<file path="config.mk">
export PLATFORM = ihp-sg13g2
export DESIGN_NAME = fetch_stage
export DESIGN_NICKNAME = d
export VERILOG_FILES = /design/src/rtl/fetch_stage.sv
export SDC_FILE = /design/constraint.sdc
export NUM_CORES = 1
export LEC_CHECK = 0
export BUFFER_PORTS_ARGS = -buffer_cell sg13g2_buf_1
export CORE_ASPECT_RATIO = 0.5
export CORE_MARGIN = 17
export CORE_UTILIZATION = 53
export DETAILED_ROUTE_END_ITERATION = 12
export PLACE_DENSITY_LB_ADDON = 0.3
export SYNTH_ARGS = -nofsm -noshare
export SYNTH_HDL_FRONTEND = slang
export SYNTH_SLANG_ARGS = --single-unit
</file>
<file path="constraint.sdc">
create_clock -name clk -period 1.2 [get_ports clk]
set_input_delay 0.24 -clock clk [delete_from_list [all_inputs] [get_ports clk]]
set_output_delay 0.24 -clock clk [all_outputs]
set_load 0.01 [all_outputs]
</file>
<file path="src/rtl/fetch_stage.sv">
// -----------------------------------------------------------------------------
// fetch_stage
//
// Instruction fetch stage. Owns the fetch PC, issues requests to instruction
// memory over a req/ack handshake, and buffers returned words in a small
// prefetch queue. The queue head is presented to decode and the hazard unit.
// The head is held while hasHazard is high. A taken branch flushes the queue
// and redirects fetch.
//
// Parameters
//   RESET_PC : first fetch address after reset (word aligned)
//   DEPTH    : prefetch queue entries (2 or 4)
//
// Ports
//   clk           in   clock, all state on posedge
//   rst           in   synchronous reset, active high
//   hasHazard     in   hold the queue head (no pop)
//   branch_taken  in   one-cycle redirect pulse
//   branch_target in   redirect address, bits [1:0] forced to 0
//   imem_req      out  memory request
//   imem_addr     out  request address, stable while imem_req is high
//   imem_ack      in   memory completion (only meaningful while imem_req)
//   imem_rdata    in   returned instruction word, valid with imem_ack
//   IR_IF         out  queue head instruction, 0 (NOP) when empty
//   PC_IF         out  address of IR_IF, 0 when empty
//   valid_IF      out  queue non-empty
// -----------------------------------------------------------------------------
module fetch_stage #(
   parameter logic [31:0] RESET_PC = 32'h0000_0000,
   parameter int          DEPTH    = 2
) (
   input  logic        clk,
   input  logic        rst,
   input  logic        hasHazard,
   input  logic        branch_taken,
   input  logic [31:0] branch_target,
   output logic        imem_req,
   output logic [31:0] imem_addr,
   input  logic        imem_ack,
   input  logic [31:0] imem_rdata,
   output logic [31:0] IR_IF,
   output logic [31:0] PC_IF,
   output logic        valid_IF
);

   localparam int             CW      = $clog2(DEPTH + 1);
   localparam logic [CW-1:0]  DEPTH_C = CW'(DEPTH);

   typedef enum logic [1:0] {
      S_IDLE = 2'd0,
      S_REQ  = 2'd1,
      S_DROP = 2'd2
   } state_t;

   state_t                    state_q, state_d;
   logic [31:0]               fetch_pc_q, fetch_pc_d;
   // Address of a request abandoned by a redirect; kept on the bus until
   // memory acknowledges it so imem_addr stays stable while imem_req is high.
   logic [31:0]               drop_addr_q, drop_addr_d;
   logic [CW-1:0]             count_q, count_d;
   logic [DEPTH-1:0][31:0]    q_pc_q, q_pc_d;
   logic [DEPTH-1:0][31:0]    q_ir_q, q_ir_d;

   logic        pop;
   logic        push;
   logic [31:0] redirect_pc;
   logic [CW-1:0] wr_idx;

   // Masking keeps every target bit in use while forcing word alignment.
   assign redirect_pc = branch_target & 32'hFFFF_FFFC;

   // Head outputs come straight from registers; only the empty mux sits in
   // front of them, so hasHazard has no path to IR_IF/PC_IF.
   assign valid_IF = (count_q != '0);
   assign IR_IF    = valid_IF ? q_ir_q[0] : 32'h0000_0000;
   assign PC_IF    = valid_IF ? q_pc_q[0] : 32'h0000_0000;

   assign imem_req  = (state_q != S_IDLE);
   assign imem_addr = (state_q == S_DROP) ? drop_addr_q : fetch_pc_q;

   assign pop  = valid_IF && !hasHazard && !branch_taken;
   // A word returned in the redirect cycle belongs to the old path.
   assign push = (state_q == S_REQ) && imem_ack && !branch_taken;

   // Slot for the pushed word: behind whatever survives this cycle's pop.
   assign wr_idx = count_q - CW'(pop);

   // -------------------------------------------------------------------------
   // Queue next-state: shift toward the head on pop, then append on push.
   // -------------------------------------------------------------------------
   always_comb begin
      q_pc_d  = q_pc_q;
      q_ir_d  = q_ir_q;
      count_d = count_q;
      if (branch_taken) begin
         count_d = '0;
      end else begin
         if (pop) begin
            for (int i = 0; i < DEPTH - 1; i++) begin
               q_pc_d[i] = q_pc_q[i+1];
               q_ir_d[i] = q_ir_q[i+1];
            end
            q_pc_d[DEPTH-1] = 32'h0000_0000;
            q_ir_d[DEPTH-1] = 32'h0000_0000;
         end
         if (push) begin
            q_pc_d[wr_idx] = fetch_pc_q;
            q_ir_d[wr_idx] = imem_rdata;
         end
         count_d = count_q + CW'(push) - CW'(pop);
      end
   end

   // -------------------------------------------------------------------------
   // Fetch FSM next-state
   // -------------------------------------------------------------------------
   always_comb begin
      state_d     = state_q;
      fetch_pc_d  = fetch_pc_q;
      drop_addr_d = drop_addr_q;
      unique case (state_q)
         S_IDLE: begin
            if (branch_taken) begin
               fetch_pc_d = redirect_pc;
               state_d    = S_REQ;
            end else if (count_q < DEPTH_C) begin
               state_d = S_REQ;
            end
         end
         S_REQ: begin
            if (branch_taken) begin
               fetch_pc_d = redirect_pc;
               if (imem_ack) begin
                  state_d = S_REQ;
               end else begin
                  // Request still in flight: wait it out with the old address.
                  drop_addr_d = fetch_pc_q;
                  state_d     = S_DROP;
               end
            end else if (imem_ack) begin
               fetch_pc_d = fetch_pc_q + 32'd4;
               // Only keep requesting when the next word has a guaranteed slot.
               state_d    = (count_d < DEPTH_C) ? S_REQ : S_IDLE;
            end
         end
         S_DROP: begin
            if (branch_taken) begin
               fetch_pc_d = redirect_pc;
            end
            // Once the abandoned request completes there is nothing left in
            // flight, so fetch of the (latest) target can start.
            if (imem_ack) begin
               state_d = S_REQ;
            end
         end
         default: begin
            state_d = S_IDLE;
         end
      endcase
   end

   // -------------------------------------------------------------------------
   // Registers
   // -------------------------------------------------------------------------
   always_ff @(posedge clk) begin
      if (rst) begin
         state_q     <= S_IDLE;
         fetch_pc_q  <= RESET_PC;
         drop_addr_q <= RESET_PC;
         count_q     <= '0;
         q_pc_q      <= '0;
         q_ir_q      <= '0;
      end else begin
         state_q     <= state_d;
         fetch_pc_q  <= fetch_pc_d;
         drop_addr_q <= drop_addr_d;
         count_q     <= count_d;
         q_pc_q      <= q_pc_d;
         q_ir_q      <= q_ir_d;
      end
   end

endmodule
</file>
## Yosys cells after proc, flatten, opt, wreduce, memory -nomap -nowiden

Index checks and enable logic that the tools add are counted.

| operators by class | value |
|---|---|
| add/subtract/negate cells | 4 |
| magnitude comparators | 4 |
| eq/ne operators | 6 |
| multiplexer cells | 26 |
| bitwise gates (word level) | 1 |
| reductions and logical operators | 15 |

Operators with widths:

| operator | count |
|---|---|
| two-way mux 64 bit | 6 |
| two-way mux 32 bit | 7 |
| bitwise mux 64 bit | 2 |
| case mux 32 bit (2 select lines) | 1 |
| adder 32 x 3 -> 32 bit, second input constant | 1 |
| demux 32 bit (select 1 bit) | 1 |
| two-way mux 2 bit | 7 |
| AND reduction 3 bit | 3 |
| less-than comparator 2 bit, second input constant | 3 |
| inequality test 3 bit, second input constant | 2 |
| case mux 2 bit (3 select lines) | 1 |
| nonzero test 2 bit | 3 |
| logical AND 1 bit | 5 |
| subtractor 2 x 1 -> 2 bit | 2 |
| adder 2 x 1 -> 2 bit | 1 |
| equality test 2 x 1 -> 1 bit, second input constant | 1 |
| equality test 2 bit, second input constant | 1 |
| >= comparator 2 x 1 -> 1 bit, second input constant | 1 |
| zero test 1 bit | 2 |
| zero test 2 bit | 1 |
| inequality test 2 x 1 -> 1 bit, second input constant | 1 |
| inequality test 2 bit, second input constant | 1 |
| OR reduction 2 bit | 1 |
| two-way mux 1 bit | 1 |
| inverter 1 bit | 1 |

| storage, ports and cells | value |
|---|---|
| register bits after elaboration | 196 |
| input port bits | 69 |
| output and inout bits | 98 |

## Depth between registers and ports, before layout

Gate-level depths: netlist (run 1).

| depth | value |
|---|---|
| depth in word-level cells | 11 |
| gate-level depth with buffers | 10 |

## Worst setup path before layout (run 1)

No wires, ideal clock.

| timing path | value |
|---|---|
| path kind | register to register |
| start point | reg fetch_pc_q[10] |
| end point | reg fetch_pc_q[23] |
| library setup time | 0.139 ns |
| arrival | 1.167 ns |
| data required time | 1.061 ns |
| slack | -0.106 ns |
| cell stages (with the launch flop) | 9 |
| buffers on the path | 3 |
| cells stage by stage | dfrbpq_1 -> buf_16 -> and4_1 -> buf_8 -> nand4_1 -> buf_4 -> nor3_1 -> mux2_1 -> a221oi_1 |

| on the way | value |
|---|---|
| longest elaborated chain between the ends | 4 |

RTL lines:

| element | RTL line | text |
|---|---|---|
| from (decl) | 56 | `logic [31:0] fetch_pc_q, fetch_pc_d;` |
| from (signal assigned) | 175 | `fetch_pc_q <= fetch_pc_d;` |
| adder 32 x 3 -> 32 bit | 141 | `fetch_pc_d = fetch_pc_q + 32'd4;` |
| two-way mux 32 bit | 140 | `end else if (imem_ack) begin` |
| two-way mux 32 bit | 131 | `if (branch_taken) begin` |
| case mux 32 bit (2 select lines) | 121 | `unique case (state_q)` |

No other way between the ends. The select of a mux whose other input is x is not followed.
A chain may end at the register's enable or synchronous reset.

## Final worst setup path (run 1)

| timing path | value |
|---|---|
| start point | reg state_q[1] |
| end point | out imem_addr[10] |

| on the way | value |
|---|---|
| longest elaborated chain between the ends | 2 |

RTL lines:

| element | RTL line | text |
|---|---|---|
| from (decl) | 55 | `state_t state_q, state_d;` |
| from (signal assigned) | 174 | `state_q <= state_d;` |
| equality test 2 bit | 79 | `assign imem_addr = (state_q == S_DROP) ? drop_addr_q : fetch_pc_q;` |
| two-way mux 32 bit | 79 |  |
| to (decl) | 38 | `output logic [31:0] imem_addr,` |

No other way between the ends.

==> report_table.html, run 1 <==
<table>
<tr><th>Metric</th><th>Value</th></tr>
<tr><th colspan="2">Logic synthesis</th></tr>
<tr><td>Cell Area, Synth</td><td>19900 um2</td></tr>
<tr><td>Count of cell types in the netlist</td><td>34</td></tr>
<tr><td>Largest family of logic cells by synthesized area</td><td>simple AND/OR/NAND/NOR gates</td></tr>
<tr><td>Xor and xnor fraction of the mapped netlist area</td><td>0.0728%</td></tr>
<tr><td>Number of cells produced by synthesis</td><td>1262</td></tr>
<tr><td>List of most frequent post-synthesis cells</td><td>192 x sg13g2_dfrbpq_1, 156 x sg13g2_nor2_1, 152 x sg13g2_nand2_1</td></tr>
<tr><td>Synthesized-area fraction occupied by ao, oa, aoi and oai cells</td><td>8.54%</td></tr>
<tr><td>Top-area cell type share of the netlist area</td><td>47.2%</td></tr>
<tr><td>Most instantiated flip-flop cell in the synthesis netlist</td><td>sg13g2_dfrbpq_1</td></tr>
<tr><td>Sequential share of the synthesized area</td><td>47.2%</td></tr>
<tr><td>Mux cell area share after synthesis</td><td>8.75%</td></tr>
<tr><td>Synthesized area per cell</td><td>15.8 um2</td></tr>
<tr><td>Simple-gate area share of the yosys netlist</td><td>26.8%</td></tr>
<tr><td>Cell type with the largest total area after synthesis</td><td>sg13g2_dfrbpq_1</td></tr>
<tr><td>Most numerous cell in the Yosys netlist</td><td>sg13g2_dfrbpq_1</td></tr>
<tr><td>Synth Register Bits</td><td>192</td></tr>
<tr><td>Yosys warnings</td><td>1</td></tr>
<tr><td>Ranking of synthesized cells by area</td><td>sg13g2_dfrbpq_1 47%, sg13g2_mux2_1 8.7%, sg13g2_nor2_1 5.7%</td></tr>
<tr><th colspan="2">Place</th></tr>
<tr><td>Standard cell area after detailed placement</td><td>23800 um2</td></tr>
<tr><td>Final weighted congestion in routability-driven placement</td><td>0.487</td></tr>
<tr><td>Placed wire-length estimate</td><td>34600 um</td></tr>
<tr><td>Buffers added on ports</td><td>162</td></tr>
<tr><th colspan="2">Worst setup path</th></tr>
<tr><td>Crit path required time</td><td>0.96 ns</td></tr>
<tr><td>Crit Path Max Fanout</td><td>6</td></tr>
<tr><td>Worst setup path category</td><td>reg -&gt; out</td></tr>
<tr><td>Data arrival time of the critical path</td><td>1.18 ns</td></tr>
<tr><td>Startpoint class of the critical path</td><td>flip-flop</td></tr>
<tr><td>Cell depth of the worst flop-to-flop path</td><td>8</td></tr>
<tr><td>Critical path capture point type</td><td>output pin</td></tr>
<tr><th colspan="2">Timing</th></tr>
<tr><td>Final setup slack of the worst path</td><td>-0.219 ns</td></tr>
<tr><td>Ratio of final minimum period to clock period</td><td>118%</td></tr>
<tr><td>Number of max-fanout violations in the final report</td><td>1</td></tr>
<tr><td>Transition at the pin with the smallest max-transition slack</td><td>0.229 ns</td></tr>
<tr><td>Final worst clock skew</td><td>0.00494 ns</td></tr>
<tr><td>Fin. Hold Viols</td><td>0</td></tr>
<tr><td>Shortest period the worst path allows</td><td>1.42 ns</td></tr>
<tr><td>Achievable Freq</td><td>705 MHz</td></tr>
<tr><td>Slew Viols, Final</td><td>0</td></tr>
<tr><td>Worst slew margin relative to its limit</td><td>90.9%</td></tr>
<tr><td>Setup violations, final</td><td>196</td></tr>
<tr><td>RSZ-0062 raised after global routing</td><td>yes</td></tr>
<tr><th colspan="2">CTS</th></tr>
<tr><td>Clock-pin transition on the worst setup and hold timing paths</td><td>0.03 ns</td></tr>
<tr><td>Clock root cell</td><td>sg13g2_buf_8</td></tr>
<tr><td>TritonCTS clock tree</td><td>built</td></tr>
<tr><td># H-tree levels</td><td>5</td></tr>
<tr><td>Number of buffers inserted during clock tree synthesis</td><td>49</td></tr>
<tr><td>Clock latency of the later-clocked register in the worst-skew pair</td><td>0.37 ns</td></tr>
<tr><td>Sinks on the clock net</td><td>192</td></tr>
<tr><td>Maximum root-to-sink buffer count</td><td>3</td></tr>
<tr><th colspan="2">Global route</th></tr>
<tr><td>Initial antenna violation count</td><td>0</td></tr>
<tr><td>Total routing resource utilization after global routing</td><td>11.3%</td></tr>
<tr><td>Global route overflow</td><td>0</td></tr>
<tr><td>First-pass GRT wire length</td><td>71600 um</td></tr>
<tr><td>Largest net degree at the start of global routing</td><td>17</td></tr>
<tr><td>Via count of the first global-routing pass</td><td>10400</td></tr>
<tr><th colspan="2">Power and ir drop</th></tr>
<tr><td>Switching Share</td><td>18.0%</td></tr>
<tr><td>Switch Pwr</td><td>2.99 mW</td></tr>
<tr><td>Peak supply drop</td><td>0.0192 V</td></tr>
<tr><td>Pleak</td><td>808 nW</td></tr>
<tr><td>Internal power</td><td>13.7 mW</td></tr>
<tr><td>Gate power share</td><td>9.4%</td></tr>
<tr><td>Portion of total power attributed to the clock network</td><td>36.0%</td></tr>
<tr><td>Sequential share of power</td><td>54.6%</td></tr>
<tr><td>Total power divided by cell area</td><td>624 nW/um2</td></tr>
<tr><th colspan="2">Drt</th></tr>
<tr><td>Final wirelength</td><td>46100 um</td></tr>
<tr><td>Iteration count of the initial detailed-routing pass</td><td>5</td></tr>
<tr><td>Overall via count from detail_route</td><td>10600</td></tr>
<tr><td>1st-iter DRT viols</td><td>603</td></tr>
<tr><td>Count of antenna-violating nets left after detailed routing</td><td>0</td></tr>
<tr><td>Post-route DRC</td><td>0</td></tr>
<tr><td>Metal2 Routed Length</td><td>25800 um</td></tr>
<tr><td>Routed wl Metal4</td><td>2380 um</td></tr>
<tr><td>Average detailed-routed wire length per instance</td><td>25.3 um</td></tr>
<tr><td>Via/cell ratio</td><td>5.84</td></tr>
<tr><td>Metal3 WL</td><td>17800 um</td></tr>
<tr><th colspan="2">Layout</th></tr>
<tr><td>Area overhead of the layout relative to synthesis</td><td>34.1%</td></tr>
<tr><td>Total Nets Final</td><td>1890</td></tr>
<tr><td>Post-layout util</td><td>73.8%</td></tr>
<tr><td>Fin area</td><td>26700 um2</td></tr>
<tr><td>Layout cell share with drive strength beyond 1</td><td>18.4%</td></tr>
<tr><td>Antenna Cells</td><td>0</td></tr>
<tr><th colspan="2">Outcome</th></tr>
<tr><td>Failing checks</td><td>fanout limit, setup timing</td></tr>
<tr><td>Outcome</td><td>finished with violations</td></tr>
<tr><th colspan="2">Hold path</th></tr>
<tr><td>Type of the worst min-delay path</td><td>in -&gt; reg</td></tr>
<tr><td>Number of stages on the worst hold path</td><td>3</td></tr>
<tr><th colspan="2">Die</th></tr>
<tr><td>Die area</td><td>52700 um2</td></tr>
<tr><td>Die Span Y</td><td>171 um</td></tr>
<tr><td>Core Rows</td><td>35</td></tr>
<tr><td>Number of tap instances</td><td>0</td></tr>
<tr><td>Number of top-level pins</td><td>167</td></tr>
<tr><td>Die Wd</td><td>308 um</td></tr>
<tr><td>Starting Density</td><td>55.0%</td></tr>
<tr><td>Placeable core region</td><td>36200 um2</td></tr>
<tr><th colspan="2">Job</th></tr>
<tr><td>Max-capacitance violation count</td><td>0</td></tr>
</table>
==> cell families after synthesis <==
kind of cell | Yosys count
simple gates | 630
compound gates | 178
other cells | 2
buf+inv | 163
xor+xnor | 1
flops | 192
mux | 96
==> layer usage <==
| layer | GRT usage (%) | share of wire [%] | up-vias |
|---|---|---|---|
| Metal1 | - | - | 5378 |
| Metal2 | 30.7 | 56 | 4814 |
| Metal3 | 16.0 | 39 | 426 |
| Metal4 | 0.281 | 5.2 | 8 |
| Metal5 | 0 | 0.16 | - |
==> worst paths after layout <==
check                  from            end  slack (ns)
max              state_q[1]  imem_addr[10]       -0.22
min          imem_rdata[12]     q_ir_q[44]        0.05
max reg2reg      state_q[1]     q_ir_q[30]       -0.09
min reg2reg      q_pc_q[33]     q_pc_q[33]        0.29
==> what timing repair did <==
action                                  in CTS  in global routing
endpoints found under the hold margin        0                  0
pin swaps                                   12                 18
endpoints found under the setup margin     140                258
hold buffers                                 0                  0
gates resized for setup                    171                 53
setup buffers                               17                 19
==> area by class of cell <==
cell class                 count  area [um2]
timing repair buffer         464        5330
sequential                   192        9420
multi-input combinational    905        8960
inverter                      15        81.6
fill                        1553        9470
clock buffer                  51        1520
tie                          194        1410
==> per-stage QoR <==
step | hold WS, ns | cells | setup TNS, ns | setup WS, ns | power [mW]
6_report | 0.0461 | 1821 | -17.83 | -0.219 | 16.7
5_1_grt | 0.00759 | 1821 | -33.36 | -0.290 | 17.2
4_1_cts | 0.00793 | 1804 | -17.13 | -0.235 | 16.6
3_5_place_dp | 0.286 | 1736 | -16.37 | -0.237 | 10.6
3_3_place_gp | 0.276 | 1734 | -11.69 | -0.130 | 10.5
2_1_floorplan | 0.262 | 1454 | 0 | 0.00174 | 10.0
==> power groups by stage <==
stage / Clock (mW) / Combinational, mW / Sequential [mW]
3_3_place_gp: 0 / 1.36 / 9.16
6_report: 6.00 / 1.57 / 9.10
4_1_cts: 6.04 / 1.49 / 9.10
2_1_floorplan: 0 / 0.923 / 9.12
5_1_grt: 6.33 / 1.71 / 9.11
3_5_place_dp: 0 / 1.40 / 9.17
==> cells in the final DEF (no fill, tap or decap), types with 2 or more instances in the layout <==
master,synthesis,routed
sg13g2_tielo,1,2
sg13g2_nor3_2,0,4
sg13g2_buf_8,11,86
sg13g2_nand2b_1,10,10
sg13g2_mux2_1,95,95
sg13g2_a221oi_1,9,9
sg13g2_and3_1,11,10
sg13g2_nor2_2,0,6
sg13g2_inv_1,15,15
sg13g2_tiehi,1,192
sg13g2_a22oi_1,9,9
sg13g2_dfrbpq_1,192,184
sg13g2_a21o_1,6,6
sg13g2_nor3_1,82,78
sg13g2_buf_1,64,226
sg13g2_and3_2,1,2
sg13g2_nor4_1,13,9
sg13g2_dfrbpq_2,0,8
sg13g2_nand4_1,15,15
sg13g2_nand3_1,89,89
sg13g2_and4_1,5,3
sg13g2_nor4_2,3,7
sg13g2_and2_2,0,2
sg13g2_nor2_1,156,150
sg13g2_o21ai_1,31,31
sg13g2_buf_2,48,132
sg13g2_nor2b_1,5,4
sg13g2_buf_4,22,40
sg13g2_nand2_1,152,141
sg13g2_or4_1,5,5
sg13g2_buf_16,3,31
sg13g2_nand2_2,0,11
sg13g2_or2_1,7,7
sg13g2_and2_1,74,72
sg13g2_and4_2,0,2
sg13g2_a21oi_1,123,122
==> flip-flops by register name, summed over array words and instances (netlist names) <==
register / count
q_ir_q: 64
q_pc_q: 64
drop_addr_q: 30
fetch_pc_q: 30
count_q: 2
state_q: 2
==> worst max-delay path: stages (launching register included) <==
cell             delay [ns]
sg13g2_dfrbpq_2        0.19
sg13g2_nor2b_2         0.16
sg13g2_buf_8           0.12
sg13g2_buf_1           0.08
sg13g2_mux2_2          0.17
sg13g2_buf_2           0.09
No activity file was read; power rests on OpenSTA's default activity.
==> run 2, diff against run 1 <==
Settings changed: CELL_PAD_IN_SITES_DETAIL_PLACEMENT from default to 1, CELL_PAD_IN_SITES_GLOBAL_PLACEMENT from default to 1, CORE_UTILIZATION 53 to 42.
==> report_table.html, run 2 (synthesized netlist as in run 1, its figures left out) <==
<table>
<tr><th>Metric</th><th>Value</th></tr>
<tr><th colspan="2">Hold path</th></tr>
<tr><td>Hold worst-path end</td><td>q_ir_q[58]</td></tr>
<tr><td>Number of stages on the worst hold path</td><td>3</td></tr>
<tr><td>Hold wc startpoint</td><td>imem_rdata[26]</td></tr>
<tr><td>Type of the worst min-delay path</td><td>in -&gt; reg</td></tr>
<tr><th colspan="2">Worst setup path</th></tr>
<tr><td>Worst setup path category</td><td>reg -&gt; reg</td></tr>
<tr><td>Data arrival time of the critical path</td><td>1.60 ns</td></tr>
<tr><td>Cell repeated most along the worst path</td><td>sg13g2_buf_1</td></tr>
<tr><td>CP cell instances</td><td>buf_1, buf_8, buf_8, buf_8, nor2_2, buf_1, buf_1, buf_1, buf_1, buf_1, a21oi_1, o21ai_1, o21ai_1</td></tr>
<tr><td>Register-to-register setup slack</td><td>-0.24 ns</td></tr>
<tr><td>Crit Path Max Fanout</td><td>7</td></tr>
<tr><td>Highest-delay cell along the critical path</td><td>sg13g2_dfrbpq_2</td></tr>
<tr><td>Origin of the critical flop-to-flop path</td><td>state_q[1]</td></tr>
<tr><td>Buf+Inv Stages, Crit Path</td><td>9</td></tr>
<tr><td>Crit path required time</td><td>1.37 ns</td></tr>
<tr><td>Cell depth of the worst flop-to-flop path</td><td>13</td></tr>
<tr><td>Critical path capture point type</td><td>flip-flop</td></tr>
<tr><td>Worst stage delay on the critical path</td><td>0.19 ns</td></tr>
<tr><td>Kind of cell with the highest combined delay on the critical path</td><td>buffers and inverters</td></tr>
<tr><td>Capture point of the worst reg-to-reg path</td><td>state_q[0]</td></tr>
<tr><td>Startpoint class of the critical path</td><td>flip-flop</td></tr>
<tr><th colspan="2">Timing</th></tr>
<tr><td>Ratio of final minimum period to clock period</td><td>120%</td></tr>
<tr><td>Worst slew margin relative to its limit</td><td>90.2%</td></tr>
<tr><td>Fin. Hold Viols</td><td>0</td></tr>
<tr><td>Worst hold slack after final layout</td><td>0.138 ns</td></tr>
<tr><td>Achievable Freq</td><td>695 MHz</td></tr>
<tr><td>RSZ-0062 raised after global routing</td><td>yes</td></tr>
<tr><td>Shortest period the worst path allows</td><td>1.44 ns</td></tr>
<tr><td>Slew Viols, Final</td><td>0</td></tr>
<tr><td>Transition at the pin with the smallest max-transition slack</td><td>0.246 ns</td></tr>
<tr><td>Setup violations, final</td><td>262</td></tr>
<tr><td>Number of max-fanout violations in the final report</td><td>1</td></tr>
<tr><td>Final setup slack of the worst path</td><td>-0.239 ns</td></tr>
<tr><td>Final worst clock skew</td><td>0.0104 ns</td></tr>
<tr><th colspan="2">CTS</th></tr>
<tr><td>Clock latency of the later-clocked register in the worst-skew pair</td><td>0.30 ns</td></tr>
<tr><td>TritonCTS clock tree</td><td>built</td></tr>
<tr><td>Maximum root-to-sink buffer count</td><td>3</td></tr>
<tr><td>Sinks on the clock net</td><td>192</td></tr>
<tr><td># H-tree levels</td><td>5</td></tr>
<tr><td>Clock-pin transition on the worst setup and hold timing paths</td><td>0.02 ns</td></tr>
<tr><td>Number of buffers inserted during clock tree synthesis</td><td>49</td></tr>
<tr><td>Clock root cell</td><td>sg13g2_buf_16</td></tr>
<tr><td>Hold buffer count at cts</td><td>0</td></tr>
<tr><th colspan="2">Drt</th></tr>
<tr><td>Via/cell ratio</td><td>6.16</td></tr>
<tr><td>Iteration count of the initial detailed-routing pass</td><td>5</td></tr>
<tr><td>Count of antenna-violating nets left after detailed routing</td><td>0</td></tr>
<tr><td>Overall via count from detail_route</td><td>11500</td></tr>
<tr><td>Average detailed-routed wire length per instance</td><td>33.6 um</td></tr>
<tr><td>Final wirelength</td><td>62400 um</td></tr>
<tr><td>Post-route DRC</td><td>0</td></tr>
<tr><td>1st-iter DRT viols</td><td>819</td></tr>
<tr><th colspan="2">Job</th></tr>
<tr><td>Max-capacitance violation count</td><td>0</td></tr>
<tr><th colspan="2">Global route</th></tr>
<tr><td>Largest net degree at the start of global routing</td><td>17</td></tr>
<tr><td>Initial antenna violation count</td><td>0</td></tr>
<tr><td>Global route overflow</td><td>0</td></tr>
<tr><td>Via count of the first global-routing pass</td><td>11200</td></tr>
<tr><td>First-pass GRT wire length</td><td>82300 um</td></tr>
<tr><td>Total routing resource utilization after global routing</td><td>10.8%</td></tr>
<tr><th colspan="2">Die</th></tr>
<tr><td>Starting Density</td><td>42.8%</td></tr>
<tr><td>Core Rows</td><td>40</td></tr>
<tr><td>Die Wd</td><td>342 um</td></tr>
<tr><td>Placeable core region</td><td>46500 um2</td></tr>
<tr><td>Die area</td><td>64300 um2</td></tr>
<tr><td>Number of tap instances</td><td>0</td></tr>
<tr><td>Number of top-level pins</td><td>167</td></tr>
<tr><td>Die Span Y</td><td>188 um</td></tr>
<tr><th colspan="2">Place</th></tr>
<tr><td>Final weighted congestion in routability-driven placement</td><td>0.481</td></tr>
<tr><td>Placed wire-length estimate</td><td>39000 um</td></tr>
<tr><td>Cell total after placement</td><td>1758</td></tr>
<tr><td>Standard cell area after detailed placement</td><td>24200 um2</td></tr>
<tr><td>Buffers added on ports</td><td>162</td></tr>
<tr><th colspan="2">Layout</th></tr>
<tr><td>Area overhead of the layout relative to synthesis</td><td>48.9%</td></tr>
<tr><td>Largest registers in the final layout</td><td>q_ir_q: 64 flops, q_pc_q: 64 flops</td></tr>
<tr><td>Layout cell share with drive strength beyond 1</td><td>29.0%</td></tr>
<tr><td>Count of non-filler cells in the finished layout</td><td>1859</td></tr>
<tr><td>Total Nets Final</td><td>1929</td></tr>
<tr><td>Area of the multi-input gates</td><td>9650 um2</td></tr>
<tr><td>Commonest non-fill, non-tap cell in the layout</td><td>sg13g2_buf_1</td></tr>
<tr><td>Fill cells</td><td>2917</td></tr>
<tr><td>Sequential standard cell area</td><td>9420 um2</td></tr>
<tr><td>Fin area</td><td>29700 um2</td></tr>
<tr><td>Most frequent cells in the layout</td><td>214 x sg13g2_buf_1, 192 x sg13g2_tiehi, 183 x sg13g2_dfrbpq_1</td></tr>
<tr><td>Antenna Cells</td><td>0</td></tr>
<tr><th colspan="2">Power and ir drop</th></tr>
<tr><td>Peak supply drop</td><td>0.00954 V</td></tr>
<tr><td>Total power divided by cell area</td><td>656 nW/um2</td></tr>
<tr><td>Pleak</td><td>1110 nW</td></tr>
<tr><th colspan="2">Outcome</th></tr>
<tr><td>Failing checks</td><td>fanout limit, setup timing</td></tr>
<tr><td>Outcome</td><td>finished with violations</td></tr>
</table>
-- run 2: cell count changes in the layout (fill, tap and decap cells not counted), sizes merged --
| cell | change |
|---|---|
| buf | +38 |
-- run 2: what timing repair did --
action / in CTS / in global routing
setup endpoints to repair: 165 / 261
resized for setup: 182 / 305
pin swaps: 11 / 105
setup buffers: 20 / 41
-- run 2: how the worst max path moves through the flow --
stage	startpoint	endpoint	slack, ns	cells past startpoint
6_report	state_q[1]	state_q[0]	-0.24	13
5_1_grt	state_q[1]	state_q[0]	-0.27	13
4_1_cts	state_q[1]	imem_addr[18]	-0.16	5
3_3_place_gp	branch_taken	q_ir_q[19]	-0.14	10
3_5_place_dp	branch_taken	q_ir_q[14]	-0.21	10
2_1_floorplan	fetch_pc_q[7]	fetch_pc_q[23]	0.002	8
-- run 2: layer usage --
layer | global-route usage (%) | vias up | wire (um) | share of wire, %
Metal1 | - | 5460 | - | -
Metal2 | 28.7 | 5543 | 35700 | 57
Metal3 | 15.6 | 452 | 23300 | 37
Metal4 | 0.256 | 4 | 3360 | 5.4
Metal5 | 0 | - | 52 | 0.083
-- run 2: power breakdown --
part / switching [mW] / internal [mW]
clock: 2.52 / 5.93
combinational: 1.05 / 0.828
sequential: 0.120 / 9.01
total: 3.69 / 15.8
-- run 2: cell type report --
class,instances,area share [%]
clock buffers,50,7.52
inverters,15,0.281
multi-input cells,905,32.5
flip-flops and latches,192,31.8
tie cells,194,4.75
repair buffers,503,23.2
-- run 2: worst reg2reg max path, delay by kind of cell (launching register included) --
kind / cells / stage delay, ns
buffers and inverters: 9 / 0.80
AND/OR/NAND/NOR: 1 / 0.08
flip-flops: 1 / 0.19
AO/OA/AOI/OAI: 3 / 0.25
-- run 2: metrics by stage --
stage | setup TNS (ns) | util (%) | total power, mW | setup WS (ns)
floorplan | 0 | - | 10.0 | 0.00174
global placement | -14.30 | 52.0 | 10.6 | -0.136
detailed placement | -20.36 | 52.0 | 10.6 | -0.209
CTS | -10.20 | 58.8 | 19.1 | -0.155
global route | -35.05 | 63.8 | 19.9 | -0.270
finish | -18.97 | 63.8 | 19.5 | -0.239
